### config.mk
export PLATFORM = ihp-sg13g2
export DESIGN_NAME = ahb_matrix_input_hold_flat
export DESIGN_NICKNAME = d
export VERILOG_FILES = /design/src/rtl/ahb_matrix_pkg.sv /design/src/rtl/ahb_matrix_input_hold_if.sv /design/src/rtl/ahb_matrix_input_hold.sv /design/src/flat_wrapper.sv
export SDC_FILE = /design/constraint.sdc
export NUM_CORES = 1
export LEC_CHECK = 0
export BUFFER_PORTS_ARGS = -buffer_cell sg13g2_buf_4
export CAP_MARGIN = 20
export CORE_ASPECT_RATIO = 0.6
export CORE_MARGIN = 20
export CORE_UTILIZATION = 50
export DETAILED_ROUTE_END_ITERATION = 6
export PLACE_DENSITY = 0.87
export SETUP_SLACK_MARGIN = 0.1
export SLEW_MARGIN = 20
export SYNTH_ARGS = -nofsm -noshare
export SYNTH_HDL_FRONTEND = slang
export SYNTH_SLANG_ARGS = --single-unit
### constraint.sdc
create_clock -name HCLK -period 1.2 [get_ports HCLK]
set_input_delay 0.18 -clock HCLK [delete_from_list [all_inputs] [get_ports HCLK]]
set_output_delay 0.18 -clock HCLK [all_outputs]
set_load 0.01 [all_outputs]
### src/rtl/ahb_matrix_pkg.sv
`default_nettype none
// +--------------------------------------------------------------------------+
// | ahb_matrix_pkg : shared AHB encodings and bundle types for the bus matrix |
// | Rev 1.0                                                                   |
// +--------------------------------------------------------------------------+
package ahb_matrix_pkg;

  typedef enum logic [1:0] {
    HTRANS_IDLE   = 2'b00,
    HTRANS_BUSY   = 2'b01,
    HTRANS_NONSEQ = 2'b10,
    HTRANS_SEQ    = 2'b11
  } htrans_e;

  typedef enum logic [2:0] {
    HBURST_SINGLE = 3'b000,
    HBURST_INCR   = 3'b001,
    HBURST_WRAP4  = 3'b010,
    HBURST_INCR4  = 3'b011,
    HBURST_WRAP8  = 3'b100,
    HBURST_INCR8  = 3'b101,
    HBURST_WRAP16 = 3'b110,
    HBURST_INCR16 = 3'b111
  } hburst_e;

  localparam logic HRESP_OKAY  = 1'b0;
  localparam logic HRESP_ERROR = 1'b1;

  // Address-phase control fields, excluding the address itself
  typedef struct packed {
    logic [1:0] trans;
    logic       write;
    logic [2:0] size;
    logic [2:0] burst;
    logic [3:0] prot;
    logic       mastlock;
  } addr_ctrl_t;

  localparam int ADDR_CTRL_W = $bits(addr_ctrl_t);

  function automatic int addr_phase_w(input int aw);
    return aw + ADDR_CTRL_W;
  endfunction

  typedef enum logic [0:0] {
    ST_IDLE_PASS = 1'b0,
    ST_HELD      = 1'b1
  } hold_state_e;

endpackage
`default_nettype wire

### src/rtl/ahb_matrix_input_hold_if.sv
`default_nettype none
// +--------------------------------------------------------------------------+
// | ahb_matrix_input_hold_if : master-side and matrix-side signals of one     |
// | input stage. Rev 1.0                                                      |
// +--------------------------------------------------------------------------+
interface ahb_matrix_input_hold_if #(
  parameter int AW = 32
);
  logic          HSELS;
  logic [AW-1:0] HADDRS;
  logic [1:0]    HTRANSS;
  logic          HWRITES;
  logic [2:0]    HSIZES;
  logic [2:0]    HBURSTS;
  logic [3:0]    HPROTS;
  logic          HMASTLOCKS;
  logic          HREADYS;
  logic          HREADYOUTS;
  logic          HRESPS;

  logic          HSELM;
  logic [AW-1:0] HADDRM;
  logic [1:0]    HTRANSM;
  logic          HWRITEM;
  logic [2:0]    HSIZEM;
  logic [2:0]    HBURSTM;
  logic [3:0]    HPROTM;
  logic          HMASTLOCKM;
  logic          req_port;
  logic          grant;
  logic          HREADYM;
  logic          HRESPM;

  // The input stage itself
  modport slave (
    input  HSELS, HADDRS, HTRANSS, HWRITES, HSIZES, HBURSTS, HPROTS,
           HMASTLOCKS, HREADYS, grant, HREADYM, HRESPM,
    output HREADYOUTS, HRESPS, HSELM, HADDRM, HTRANSM, HWRITEM, HSIZEM,
           HBURSTM, HPROTM, HMASTLOCKM, req_port
  );

  // The surrounding master and matrix fabric
  modport master (
    output HSELS, HADDRS, HTRANSS, HWRITES, HSIZES, HBURSTS, HPROTS,
           HMASTLOCKS, HREADYS, grant, HREADYM, HRESPM,
    input  HREADYOUTS, HRESPS, HSELM, HADDRM, HTRANSM, HWRITEM, HSIZEM,
           HBURSTM, HPROTM, HMASTLOCKM, req_port
  );
endinterface
`default_nettype wire

### src/rtl/ahb_matrix_input_hold.sv
`default_nettype none
// +--------------------------------------------------------------------------+
// | ahb_matrix_input_hold : per-master input stage; holds an ungranted        |
// | address phase and stalls the master. Rev 1.0                              |
// +--------------------------------------------------------------------------+
module ahb_matrix_input_hold
  import ahb_matrix_pkg::*;
#(
  parameter int AW      = 32,
  parameter int PORT_ID = 0
) (
  input  logic                  HCLK,
  input  logic                  HRESETn,
  ahb_matrix_input_hold_if.slave bus
);

  localparam int HOLD_W = addr_phase_w(AW);

  hold_state_e       state_q, state_d;
  logic [HOLD_W-1:0] hold_q, hold_d;
  logic              dphase_q, dphase_d;

  logic          pend, s_valid, m_valid, accept;
  addr_ctrl_t    live_ctrl, held_ctrl;
  logic [AW-1:0] held_addr;
  logic          held_seq;

  logic          sel_m;
  logic [AW-1:0] addr_m;
  logic [1:0]    trans_m;
  logic          write_m;
  logic [2:0]    size_m;
  logic [2:0]    burst_m;
  logic [3:0]    prot_m;
  logic          lock_m;

  always_comb begin
    live_ctrl = {bus.HTRANSS, bus.HWRITES, bus.HSIZES, bus.HBURSTS,
                 bus.HPROTS, bus.HMASTLOCKS};
    {held_addr, held_ctrl} = hold_q;
    pend     = (state_q == ST_HELD);
    s_valid  = bus.HSELS & bus.HTRANSS[1] & bus.HREADYS;
    accept   = bus.grant & bus.HREADYM;
    held_seq = (held_ctrl.trans == HTRANS_SEQ);

    state_d = state_q;
    hold_d  = hold_q;
    case (state_q)
      ST_IDLE_PASS: begin
        if (s_valid && !accept) begin
          hold_d  = {bus.HADDRS, live_ctrl};
          state_d = ST_HELD;
        end
      end
      ST_HELD: begin
        if (accept) state_d = ST_IDLE_PASS;
      end
      default: state_d = ST_IDLE_PASS;
    endcase

    sel_m   = bus.HSELS;
    addr_m  = bus.HADDRS;
    trans_m = bus.HTRANSS;
    write_m = bus.HWRITES;
    size_m  = bus.HSIZES;
    burst_m = bus.HBURSTS;
    prot_m  = bus.HPROTS;
    lock_m  = bus.HMASTLOCKS;
    if (pend) begin
      // Arbitration loss broke the burst, so a held SEQ restarts as NONSEQ/INCR
      sel_m   = 1'b1;
      addr_m  = held_addr;
      trans_m = held_seq ? HTRANS_NONSEQ : held_ctrl.trans;
      write_m = held_ctrl.write;
      size_m  = held_ctrl.size;
      burst_m = held_seq ? HBURST_INCR : held_ctrl.burst;
      prot_m  = held_ctrl.prot;
      lock_m  = held_ctrl.mastlock;
    end

    m_valid  = sel_m & trans_m[1];
    dphase_d = bus.HREADYM ? (bus.grant & m_valid) : dphase_q;
  end

  always_ff @(posedge HCLK or negedge HRESETn) begin
    if (!HRESETn) begin
      state_q  <= ST_IDLE_PASS;
      hold_q   <= '0;
      dphase_q <= 1'b0;
    end else begin
      state_q  <= state_d;
      hold_q   <= hold_d;
      dphase_q <= dphase_d;
    end
  end

  assign bus.HSELM      = sel_m;
  assign bus.HADDRM     = addr_m;
  assign bus.HTRANSM    = trans_m;
  assign bus.HWRITEM    = write_m;
  assign bus.HSIZEM     = size_m;
  assign bus.HBURSTM    = burst_m;
  assign bus.HPROTM     = prot_m;
  assign bus.HMASTLOCKM = lock_m;

  assign bus.req_port   = pend | (bus.HSELS & bus.HTRANSS[1]);
  assign bus.HREADYOUTS = dphase_q ? bus.HREADYM : ~pend;
  assign bus.HRESPS     = dphase_q ? bus.HRESPM : HRESP_OKAY;

  // A stalled master must not present a new transfer; the hold register keeps the old one
  a_no_new_while_held : assert property (
    @(posedge HCLK) disable iff (!HRESETn) !(pend && s_valid)
  ) else $error("ahb_matrix_input_hold[%0d]: new transfer while held", PORT_ID);

endmodule
`default_nettype wire

### src/flat_wrapper.sv
// flat-port wrapper written by rule: the top's interface ports become plain ports
module ahb_matrix_input_hold_flat import ahb_matrix_pkg::*;
#(
  parameter int AW      = 32,
  parameter int PORT_ID = 0
)
  (HCLK, HRESETn, bus_HSELS, bus_HADDRS, bus_HTRANSS, bus_HWRITES, bus_HSIZES, bus_HBURSTS, bus_HPROTS, bus_HMASTLOCKS, bus_HREADYS, bus_grant, bus_HREADYM, bus_HRESPM, bus_HREADYOUTS, bus_HRESPS, bus_HSELM, bus_HADDRM, bus_HTRANSM, bus_HWRITEM, bus_HSIZEM, bus_HBURSTM, bus_HPROTM, bus_HMASTLOCKM, bus_req_port);
  ahb_matrix_input_hold_if #(.AW(AW)) bus_i ();
  input  logic HCLK;
  input  logic HRESETn;
  input wire logic [$bits(bus_i.HSELS)-1:0] bus_HSELS;
  input wire logic [$bits(bus_i.HADDRS)-1:0] bus_HADDRS;
  input wire logic [$bits(bus_i.HTRANSS)-1:0] bus_HTRANSS;
  input wire logic [$bits(bus_i.HWRITES)-1:0] bus_HWRITES;
  input wire logic [$bits(bus_i.HSIZES)-1:0] bus_HSIZES;
  input wire logic [$bits(bus_i.HBURSTS)-1:0] bus_HBURSTS;
  input wire logic [$bits(bus_i.HPROTS)-1:0] bus_HPROTS;
  input wire logic [$bits(bus_i.HMASTLOCKS)-1:0] bus_HMASTLOCKS;
  input wire logic [$bits(bus_i.HREADYS)-1:0] bus_HREADYS;
  input wire logic [$bits(bus_i.grant)-1:0] bus_grant;
  input wire logic [$bits(bus_i.HREADYM)-1:0] bus_HREADYM;
  input wire logic [$bits(bus_i.HRESPM)-1:0] bus_HRESPM;
  output wire logic [$bits(bus_i.HREADYOUTS)-1:0] bus_HREADYOUTS;
  output wire logic [$bits(bus_i.HRESPS)-1:0] bus_HRESPS;
  output wire logic [$bits(bus_i.HSELM)-1:0] bus_HSELM;
  output wire logic [$bits(bus_i.HADDRM)-1:0] bus_HADDRM;
  output wire logic [$bits(bus_i.HTRANSM)-1:0] bus_HTRANSM;
  output wire logic [$bits(bus_i.HWRITEM)-1:0] bus_HWRITEM;
  output wire logic [$bits(bus_i.HSIZEM)-1:0] bus_HSIZEM;
  output wire logic [$bits(bus_i.HBURSTM)-1:0] bus_HBURSTM;
  output wire logic [$bits(bus_i.HPROTM)-1:0] bus_HPROTM;
  output wire logic [$bits(bus_i.HMASTLOCKM)-1:0] bus_HMASTLOCKM;
  output wire logic [$bits(bus_i.req_port)-1:0] bus_req_port;
  assign bus_i.HSELS = bus_HSELS;
  assign bus_i.HADDRS = bus_HADDRS;
  assign bus_i.HTRANSS = bus_HTRANSS;
  assign bus_i.HWRITES = bus_HWRITES;
  assign bus_i.HSIZES = bus_HSIZES;
  assign bus_i.HBURSTS = bus_HBURSTS;
  assign bus_i.HPROTS = bus_HPROTS;
  assign bus_i.HMASTLOCKS = bus_HMASTLOCKS;
  assign bus_i.HREADYS = bus_HREADYS;
  assign bus_i.grant = bus_grant;
  assign bus_i.HREADYM = bus_HREADYM;
  assign bus_i.HRESPM = bus_HRESPM;
  assign bus_HREADYOUTS = bus_i.HREADYOUTS;
  assign bus_HRESPS = bus_i.HRESPS;
  assign bus_HSELM = bus_i.HSELM;
  assign bus_HADDRM = bus_i.HADDRM;
  assign bus_HTRANSM = bus_i.HTRANSM;
  assign bus_HWRITEM = bus_i.HWRITEM;
  assign bus_HSIZEM = bus_i.HSIZEM;
  assign bus_HBURSTM = bus_i.HBURSTM;
  assign bus_HPROTM = bus_i.HPROTM;
  assign bus_HMASTLOCKM = bus_i.HMASTLOCKM;
  assign bus_req_port = bus_i.req_port;
  ahb_matrix_input_hold #(.AW(AW), .PORT_ID(PORT_ID)) u_core (.HCLK(HCLK), .HRESETn(HRESETn), .bus(bus_i));
endmodule
* Word-level counts from Yosys, hierarchy flattened *
Index checks and enable logic that the tools add are counted.

cells by class
  equality and inequality tests = 1
  multiplexer cells = 15
  bitwise logic cells = 7
  reduce and logical (&&, ||, !) cells = 3

operators by type and width
  cell                                   number
  two-way mux 32 bit                     1
  two-way mux 3 bit                      3
  two-way mux 1 bit                      7
  bitwise AND 1 bit                      5
  two-way mux 2 bit                      2
  two-way mux 4 bit                      1
  == test 2 bit (second input constant)  1
  one-hot mux 1 bit (2 select lines)     1
  AND reduction 2 bit                    1
  logical AND 1 bit                      1
  logical NOT 1 bit                      1
  inverter 1 bit                         1
  OR 1 bit                               1

storage, ports and cells
  bits in registers = 48
  input bits = 53
  output and inout bits = 50
  word-level logic and storage cells = 29

* Depth between registers and ports, before layout *
Gate-level depths: netlist (run 1).

  depth in word-level cells = 5
  depth in mapped cells = 6

* Worst setup path after synthesis (run 1) *
No wires, ideal clock.

  kind = flip-flop to flip-flop
  start point = register u_core.state_q, in the netlist u_core.pend
  end point = register u_core.hold_q[6]
  data arrival time = 0.819 ns
  data required time = 1.078 ns
  path slack = 0.259 ns
  cell stages (with the launch flop) = 7
  path buffers = 3
  period minus slack after synthesis = 0.941 ns
  cell sequence = dfrbpq_1 > buf_8 > nand2b_2 > nor3_2 > buf_8 > buf_16 > mux2_1

on the way
  longest elaborated chain between the ends = 2

ends and longest elaborated chain
  what                                  line                         source
  start, declared                       ahb_matrix_input_hold.sv:19  hold_state_e state_q, state_d;
  start signal, assigned                ahb_matrix_input_hold.sv:91  state_q <= state_d;
  inverter 1 bit (no source line)       -
  AND reduction 2 bit (no source line)  -
  end signal, assigned                  ahb_matrix_input_hold.sv:92  hold_q <= hold_d;
  end, declared                         ahb_matrix_input_hold.sv:20  logic [HOLD_W-1:0] hold_q, hold_d;

Every way passes these cells.
A chain may end at the register's enable or synchronous reset.

* Worst setup path in the final report (run 1) *
  start point = register u_core.state_q, in the netlist u_core.pend
  end point = output port bus_HPROTM[3]

on the way
  longest elaborated chain between the ends = 1

ends and longest elaborated chain
  what               line                         source
  two-way mux 4 bit  ahb_matrix_input_hold.sv:69  if (pend) begin
  end, declared      flat_wrapper.sv:31           output wire logic [$bits(bus_i.HPROTM)-1:0] bus_HPROTM;

Every way passes these cells.

==> results.yml, run 1 <==
logic_synthesis:
  ys_types: 18
  syn_nets: 230
  synth_area_sq_mm: 0.004451
  synth_warnings: 1
  netlist_instances: 177
  synth_seq_cells: 48
  postSynthAreaPerCell_sq_um: 25.15
  yosysSeqAreaShare_pct: 52.83
clock_network:
  holdBufCountCts: 0
  cts_tree: "done"
  numCtsBuffers: 9
  clk_latency_ns: 0.23
  clock_sinks: 48
  path_clk_slew_ns: 0.05
  cts-root-buf: "buf_4"
  clk_path_buf_depth: 2
  h-tree-depth: 3
setup_path:
  crit_path_start_kind: "flop"
  worst_ep_arrival_time_ns: 0.91
  cp_cell_sequence: "buf_16 > buf_8 > mux2_1 > buf_4"
  end_kind: "output pin"
  cp.required_ns: 1.02
  crit_path_top_delay_cell: "dfrbpq_2"
  max_stage_delay_ns: 0.24
  cpLargestDelayFamily: "buffers and inverters"
  cp_max_fo: 8
  ff2ff_setup_slack_ns: 0.14
  path_buf_inv: 3
  path_class: "flop to output pin"
sta:
  hold_viol: 0
  rsz0062_at_grt: "yes"
  min_period_ns: 1.086
  fmax_ghz: 0.9208
  max-slew-margin-rel_pct: 91.00
  fin_setup_tns_ns: 0
  worst_slew_pin_slew_ns: 0.2258
  clock_skew_ns: 0.005307
  drv_fanout: 0
  slew_violations: 0
  setup_violations: 0
  period_share_pct: 90.50
placement:
  portBuffers: 102
  gp_congestion: 0.5763
  dp_hpwl_um: 7829
  placed_cells_incl_taps: 293
cells_and_area:
  register_area_sq_mm: 0.002353
  multi_input_area_sq_mm: 0.001813
  area_delta_synth_final_pct: 41.54
  final_cells: 304
  fillers: 321
  drive_gt1_share_pct: 43.75
  layout.nets: 359
  antennaDiodeCount: 0
pwr:
  switching_share_pct: 18.50
  power.internal_uw: 3756
  leakagePower_uw: 0.1876
  seq_power_share_pct: 61.6
  power_switching_uw: 852.7
  clockPowerShare_pct: 13.0
  vdd_ir_drop_max_mv: 10.88
  combPwrFrac_pct: 25.4
  power_density_mw_per_mm2: 731.6
route:
  viasPerCell: 5.645
  dr.pass1.iters: 4
  drt_iter0_markers: 82
  vias: 1716
  drc: 0
  wl_metal2_um: 5034
  wl_per_cell_um: 31.28
  wl_um: 9509
  wl_metal4_um: 47
  wl_metal3_um: 4427
  antenna_left: 0
floorplanning:
  die_h_um: 113.1
  core-area_sq_mm: 0.008263
  die_area_sq_mm: 0.01830
  initial_utilization_pct: 53.86
  nWellTaps: 0
  fp.dieW_um: 161.8
  ioPinCount: 103
  rows: 18
global_route:
  grt_pass1_wl_um: 14420
  grt_pass1_vias: 2004
  grt_overflow: 0
  grt_max_degree: 9
  groute.usage.overall_pct: 7.175
  grt_antenna_before_repair: 0
flow_run:
  drv_cap: 0
outcome:
  outcome: "finished, final reports clean"
min_path:
  hold_class: "primary input to flop"
[worst reg2reg max path, stage by stage, from the launching register on]
cell	delay, ns
dfrbpq_2	0.23
nand2b_2	0.13
nor3_2	0.12
buf_4	0.15
buf_4	0.15
mux2_1	0.17
[per-stage QoR]
step	instance area (sq um)	power (uW)	hold slack [ns]	setup WS, ns	utilization, %
after CTS	6116	4560	0.1332	0.08965	74.02
after global placement	5895	3907	0.3088	0.1268	71.34
after global routing	6300	4787	0.1161	0.06528	76.24
final	6300	4609	0.1426	0.1140	76.24
after detailed placement	5895	3929	0.3104	0.1044	71.34
after floorplan	4451	3391	0.2770	0.2594	-
[layout by cell type, fill, tap and decap left out, drive strengths merged]
master / n
a21oi: 2
inv: 5
mux2: 86
and2: 2
nand2: 8
nor2: 2
nand2b: 1
nor3: 1
or2: 2
o21ai: 4
a21o: 1
dfrbpq: 48
a22oi: 1
nand3: 3
buf: 138
[metal layers]
metal	vias up	part of all wire (%)	global-route usage (%)
Metal1	922	-	-
Metal2	784	53	17.31
Metal3	10	47	12.08
Metal4	0	0.49	0
Metal5	-	0	0
[flip-flops by register name (all words and copies together), names as in the netlist]
signal and flops:
u_core.pend 1, u_core.hold_q 46, u_core.dphase_q 1
[area by class of cell]
type                    count  share of cell area, %
flip-flops and latches     48                  37.36
inverters                   5                 0.5184
repair buffers            129                  31.28
multi-input cells         113                  28.77
clock buffers               9                  2.074
[final timing paths]
check,startpoint,to,cells past startpoint
hold / removal,bus_HADDRS[19],u_core.hold_q[33],2
hold reg to reg,u_core.hold_q[16],u_core.hold_q[16],1
setup reg to reg,u_core.pend,u_core.hold_q[29],5
max in group asynchronous,HRESETn,u_core.hold_q[9],3
setup / recovery,u_core.pend,bus_HPROTM[3],4
min in group asynchronous,HRESETn,u_core.hold_q[30],1
[power groups by stage]
stage	clock (uW)	sequential, uW	combinational (uW)
final	599	2840	1170
after global routing	665	2870	1250
after CTS	607	2840	1120
after detailed placement	0	2850	1080
after global placement	0	2850	1060
after floorplan	0	2810	581
[Yosys cell counts, drive strengths merged]
cell    instances  area [sq um]
nor3            1         16.33
mux2           86          1560
nand3           3         27.22
dfrbpq         48          2351
a21oi           2         18.14
a21o            1         12.70
nand2b          1         14.52
or2             2         18.14
o21ai           4         36.29
inv             5         27.22
and2            2         18.14
nor2            2         14.52
a22oi           1         10.85
buf            11         266.7
nand2           8         58.06
[repair_timing]
| item | CTS | global route |
|---|---|---|
| setup buffers | 0 | 2 |
| gates resized for setup | 20 | 15 |
| endpoints found under the setup margin | 45 | 50 |
[logic make-up after synthesis]
logic type	share of synthesized area, %
simple gates	3.751
buf+inv	6.604
flops	52.83
compound gates	1.752
mux	35.06
Note: power is estimated with default switching activity, not from simulation.
==> run 2: changes to the inputs <==
Settings changed: CORE_UTILIZATION 50 to 40, PLACE_DENSITY 0.87 to 0.73.
==> results.yml, run 2 (synthesis gave the netlist of run 1 again) <==
clock_network:
  cts-root-buf: "buf_4"
  cts_tree: "done"
  h-tree-depth: 3
  clock_sinks: 48
  clk_path_buf_depth: 2
  clk_latency_ns: 0.24
  holdBufCountCts: 0
  path_clk_slew_ns: 0.05
  numCtsBuffers: 9
cells_and_area:
  layout_commonest_cell: "buf_4"
  layout.nets: 365
  register_area_sq_mm: 0.002353
  multi_input_area_sq_mm: 0.001809
  most-common-layout-cells: "buf_4 (114), mux2_1 (86), dfrbpq_1 (47)"
  area_delta_synth_final_pct: 41.21
  fillers: 502
  top_register: "u_core.hold_q"
  drive_gt1_share_pct: 44.19
  antennaDiodeCount: 0
  largest_reg_flops: 46
pwr:
  vdd_ir_drop_max_mv: 8.107
  leakagePower_uw: 0.3096
  power_switching_uw: 848.8
  combPwrFrac_pct: 24.9
  seq_power_share_pct: 61.8
  power_density_mw_per_mm2: 730.1
  clockPowerShare_pct: 13.3
  p_total_uw: 4589
  power.internal_uw: 3739
  switching_share_pct: 18.50
setup_path:
  crit_end: "bus_HADDRM[29]"
  cp.required_ns: 1.02
  max_stage_delay_ns: 0.21
  cpLargestDelayFamily: "buffers and inverters"
  path_depth: 4
  critPathLaunch: "u_core.pend"
  ff2ff_setup_slack_ns: 0.12
  reg2regPathDepth: 6
  path_buf_inv: 3
  crit_path_top_delay_cell: "dfrbpq_2"
  worst_ep_arrival_time_ns: 0.92
  cp_max_fo: 8
  end_kind: "output pin"
  crit_path_start_kind: "flop"
  crit-reg2reg-capture: "u_core.hold_q[5]"
  r2r-start: "u_core.pend"
  cp_cell_sequence: "buf_8 > buf_2 > mux2_1 > buf_4"
  path_class: "flop to output pin"
flow_run:
  drv_cap: 0
sta:
  fin_setup_tns_ns: 0
  min_period_ns: 1.095
  clock_skew_ns: 0.004949
  drv_fanout: 0
  worst_slew_pin_slew_ns: 0.1994
  rsz0062_at_grt: "yes"
  max-slew-margin-rel_pct: 92.05
  setup_violations: 0
  slew_violations: 0
  period_share_pct: 91.28
  fmax_ghz: 0.9130
  hold_viol: 0
route:
  antenna_left: 0
  vias: 1762
  drc: 0
  viasPerCell: 5.684
  dr.pass1.iters: 4
  wl_per_cell_um: 31.10
  drt_iter0_markers: 70
  wl_um: 9640
placement:
  portBuffers: 102
  gp_congestion: 0.5712
  dp_hpwl_um: 7939
floorplanning:
  die_area_sq_mm: 0.02144
  fp.dieW_um: 176.2
  rows: 20
  initial_utilization_pct: 43.34
  core-area_sq_mm: 0.01027
  die_h_um: 121.7
  ioPinCount: 103
  nWellTaps: 0
global_route:
  grt_pass1_wl_um: 14410
  groute.usage.overall_pct: 6.239
  grt_pass1_vias: 2063
  grt_antenna_before_repair: 0
  grt_overflow: 0
  grt_max_degree: 9
min_path:
  hold_class: "primary input to flop"
outcome:
  outcome: "finished, final reports clean"
[run 2: per-stage QoR]
step | util [%] | std cells | area (sq um) | setup slack (ns) | hold slack [ns]
5_1_grt | 61.20 | 310 | 6285 | 0.04123 | 0.1069
3_3_place_gp | 57.24 | 296 | 5879 | 0.04654 | 0.3087
6_report | 61.20 | 310 | 6285 | 0.1047 | 0.1330
3_5_place_dp | 57.24 | 296 | 5879 | 0.06649 | 0.3099
4_1_cts | 59.43 | 305 | 6104 | 0.07180 | 0.1220
2_1_floorplan | - | 177 | 4451 | 0.2594 | 0.2770
[run 2: layout make-up]
| type | instances | share of cell area, % |
|---|---|---|
| flip-flops and latches | 48 | 37.44 |
| repair buffers | 135 | 31.24 |
| multi-input cells | 113 | 28.78 |
| clock buffers | 9 | 2.079 |
| inverters | 5 | 0.4619 |
[run 2: metal layers]
layer,wire [um],vias up,track usage [%]
Metal1,-,936,-
Metal2,4467,816,13.22
Metal3,5129,10,11.81
Metal4,43,0,0.06643
Metal5,0,-,0
[run 2: repair_timing]
item	CTS	global route
gates resized for setup	20	21
setup buffers	0	5
setup endpoints to repair	46	78
pin swaps	0	1
[run 2: worst register-to-register path, stage by stage (launching register included)]
cell and delay, ns:
dfrbpq_2 0.21, buf_1 0.08, nand2b_2 0.11, nor3_2 0.11, buf_2 0.15, buf_4 0.14, mux2_1 0.17
[run 2: power groups by stage]
stage | Sequential, uW | Combinational, uW | Clock, uW
2_1_floorplan | 2810 | 581 | 0
3_3_place_gp | 2860 | 1060 | 0
3_5_place_dp | 2860 | 1070 | 0
4_1_cts | 2840 | 1120 | 623
5_1_grt | 2870 | 1230 | 683
6_report | 2840 | 1140 | 610
[run 2: worst min-delay path by stage]
| stage | cells after the start | end | slack [ns] | start |
|---|---|---|---|---|
| 6_report | 2 | u_core.hold_q[12] | 0.13 | bus_HTRANSS[0] |
| 5_1_grt | 2 | u_core.hold_q[2] | 0.11 | bus_HPROTS[1] |
| 2_1_floorplan | 0 | u_core.dphase_q | 0.28 | HRESETn |
| 3_5_place_dp | 1 | u_core.hold_q[35] | 0.31 | u_core.hold_q[35] |
| 3_3_place_gp | 1 | u_core.hold_q[42] | 0.31 | u_core.hold_q[42] |
| 4_1_cts | 2 | u_core.hold_q[8] | 0.12 | bus_HSIZES[0] |
==> run 3: changes to the inputs <==
Settings changed: MAX_ROUTING_LAYER set to Metal4, PLACE_DENSITY 0.73 to 0.76, SLEW_MARGIN 20 to unset.
Clock period 1.2 ns to 1 ns, I/O delays scaled along.
==> results.yml, run 3 (synthesis gave the netlist of run 1 again) <==
route:
  vias: 1783
  drc: 0
  wl_um: 9758
  antenna_left: 0
  viasPerCell: 5.469
  wl_per_cell_um: 29.93
  drt_iter0_markers: 49
  dr.pass1.iters: 4
sta:
  drv_fanout: 0
  setup_violations: 52
  fmax_ghz: 0.8755
  hold_viol: 0
  clock_skew_ns: 0.004580
  slew_violations: 0
  setup_ws_ns: -0.1422
  max-slew-margin-rel_pct: 90.69
  rsz0062_at_grt: "yes"
  min_period_ns: 1.142
  period_share_pct: 114.2
  worst_slew_pin_slew_ns: 0.2334
clock_network:
  holdBufCountCts: 0
  cts-root-buf: "buf_4"
  numCtsBuffers: 9
  cts_tree: "done"
  path_clk_slew_ns: 0.05
  clk_latency_ns: 0.23
  clk_path_buf_depth: 2
  clock_sinks: 48
  h-tree-depth: 3
global_route:
  grt_pass1_wl_um: 14660
  groute.usage.overall_pct: 8.834
  grt_max_degree: 9
  grt_pass1_vias: 2113
  grt_antenna_before_repair: 0
  grt_overflow: 0
cells_and_area:
  top_register: "u_core.hold_q"
  drive_gt1_share_pct: 47.55
  layout_commonest_cell: "buf_4"
  final_area_sq_mm: 0.006844
  area_delta_synth_final_pct: 53.77
  fillers: 449
  layout.nets: 381
  multi_input_area_sq_mm: 0.001829
  register_area_sq_mm: 0.002353
  most-common-layout-cells: "buf_4 (106), mux2_1 (86), dfrbpq_1 (47)"
  antennaDiodeCount: 0
  largest_reg_flops: 46
  final_cells: 326
outcome:
  outcome: "complete, but fails checks"
  failed_checks: "negative setup slack"
setup_path:
  r2r-start: "u_core.pend"
  cpLargestDelayFamily: "buffers and inverters"
  crit_path_start_kind: "flop"
  reg2regPathDepth: 6
  crit-reg2reg-capture: "u_core.hold_q[41]"
  worst_path_most_repeated_cell: "buf_16"
  cp_cell_sequence: "buf_8 > buf_16 > buf_16 > buf_16 > mux2_1 > buf_8"
  critPathLaunch: "u_core.pend"
  crit_end: "bus_HADDRM[2]"
  worst_ep_arrival_time_ns: 0.99
  ff2ff_setup_slack_ns: -0.01
  max_stage_delay_ns: 0.20
  path_class: "flop to output pin"
  cp_max_fo: 8
  end_kind: "output pin"
  path_depth: 6
  path_buf_inv: 5
  cp.required_ns: 0.85
  crit_path_top_delay_cell: "dfrbpq_2"
floorplanning:
  rows: 20
  nWellTaps: 0
  initial_utilization_pct: 43.34
  fp.dieW_um: 176.2
  die_h_um: 121.7
  core-area_sq_mm: 0.01027
  die_area_sq_mm: 0.02144
  ioPinCount: 103
pwr:
  clockPowerShare_pct: 12.6
  switching_share_pct: 18.41
  power_switching_uw: 1042
  leakagePower_uw: 0.2958
  combPwrFrac_pct: 27.2
  seq_power_share_pct: 60.2
  power_density_mw_per_mm2: 826.6
  power.internal_uw: 4616
  vdd_ir_drop_max_mv: 7.338
min_path:
  hold_class: "primary input to flop"
flow_run:
  drv_cap: 0
placement:
  placed_cells_incl_taps: 302
  place_area_sq_mm: 0.006062
  gp_congestion: 0.6901
  dp_hpwl_um: 8076
  portBuffers: 102
-- run 3: changes by cell type in the layout (fill, tap and decap cells not counted), moves of 3 or more --
cell	previous run	this run
buf_8	8	21
buf_4	114	106
buf_16	2	9
buf_1	12	15
nand2_1	7	4
nand2_2	1	4
-- run 3: metrics by stage --
step | total power (uW) | setup TNS [ns] | setup WS (ns) | hold WS [ns] | utilization [%]
2_1_floorplan | 4070 | 0 | 0.08411 | 0.2470 | -
3_3_place_gp | 4753 | 0 | 0.03147 | 0.3086 | 58.96
3_5_place_dp | 4775 | -3.069 | -0.1552 | 0.3100 | 59.03
4_1_cts | 5633 | -5.802 | -0.1730 | 0.09559 | 64.88
5_1_grt | 5888 | -8.865 | -0.2071 | 0.08456 | 66.64
6_report | 5657 | -5.405 | -0.1422 | 0.1125 | 66.64
-- run 3: how the worst min path moves through the flow --
stage	startpoint	end	slack, ns	depth (start not counted)
global placement	u_core.hold_q[42]	u_core.hold_q[42]	0.31	1
floorplan	HRESETn	u_core.dphase_q	0.25	0
global route	bus_HADDRS[26]	u_core.hold_q[40]	0.08	2
CTS	bus_HADDRS[26]	u_core.hold_q[40]	0.1	2
finish	bus_HADDRS[26]	u_core.hold_q[40]	0.11	2
detailed placement	u_core.hold_q[27]	u_core.hold_q[27]	0.31	1
-- run 3: cell type report --
class	instances	share of cell area, %
Sequential cell	48	34.38
Clock buffer	9	1.909
Multi-Input combinational cell	113	26.72
Inverter	5	0.4242
Timing Repair Buffer	151	36.56
-- run 3: worst reg2reg max path, stage by stage, from the launching register on --
cell and delay (ns):
dfrbpq_2 0.19, nand2b_2 0.11, nor3_2 0.14, buf_2 0.13
buf_8 0.08, buf_16 0.07, mux2_1 0.16
-- run 3: what timing repair did --
item	4_1_cts	5_1_grt
gates resized for setup	38	21
endpoints found under the setup margin	88	94
cloned	0	0
setup buffers	11	4
pin swaps	1	2
-- run 3: per-layer routing --
metal	global-route usage, %	vias up	wire (um)
Metal5	-	-	0
Metal4	0	0	66
Metal3	11.95	7	5187
Metal2	13.40	807	4504
Metal1	-	969	-
-- run 3: power by group through the flow --
stage | clock, uW | combinational, uW | sequential [uW]
global placement | 0 | 1310 | 3440
finish | 711 | 1540 | 3410
CTS | 737 | 1490 | 3410
global route | 798 | 1650 | 3440
detailed placement | 0 | 1340 | 3430
floorplan | 0 | 697 | 3370
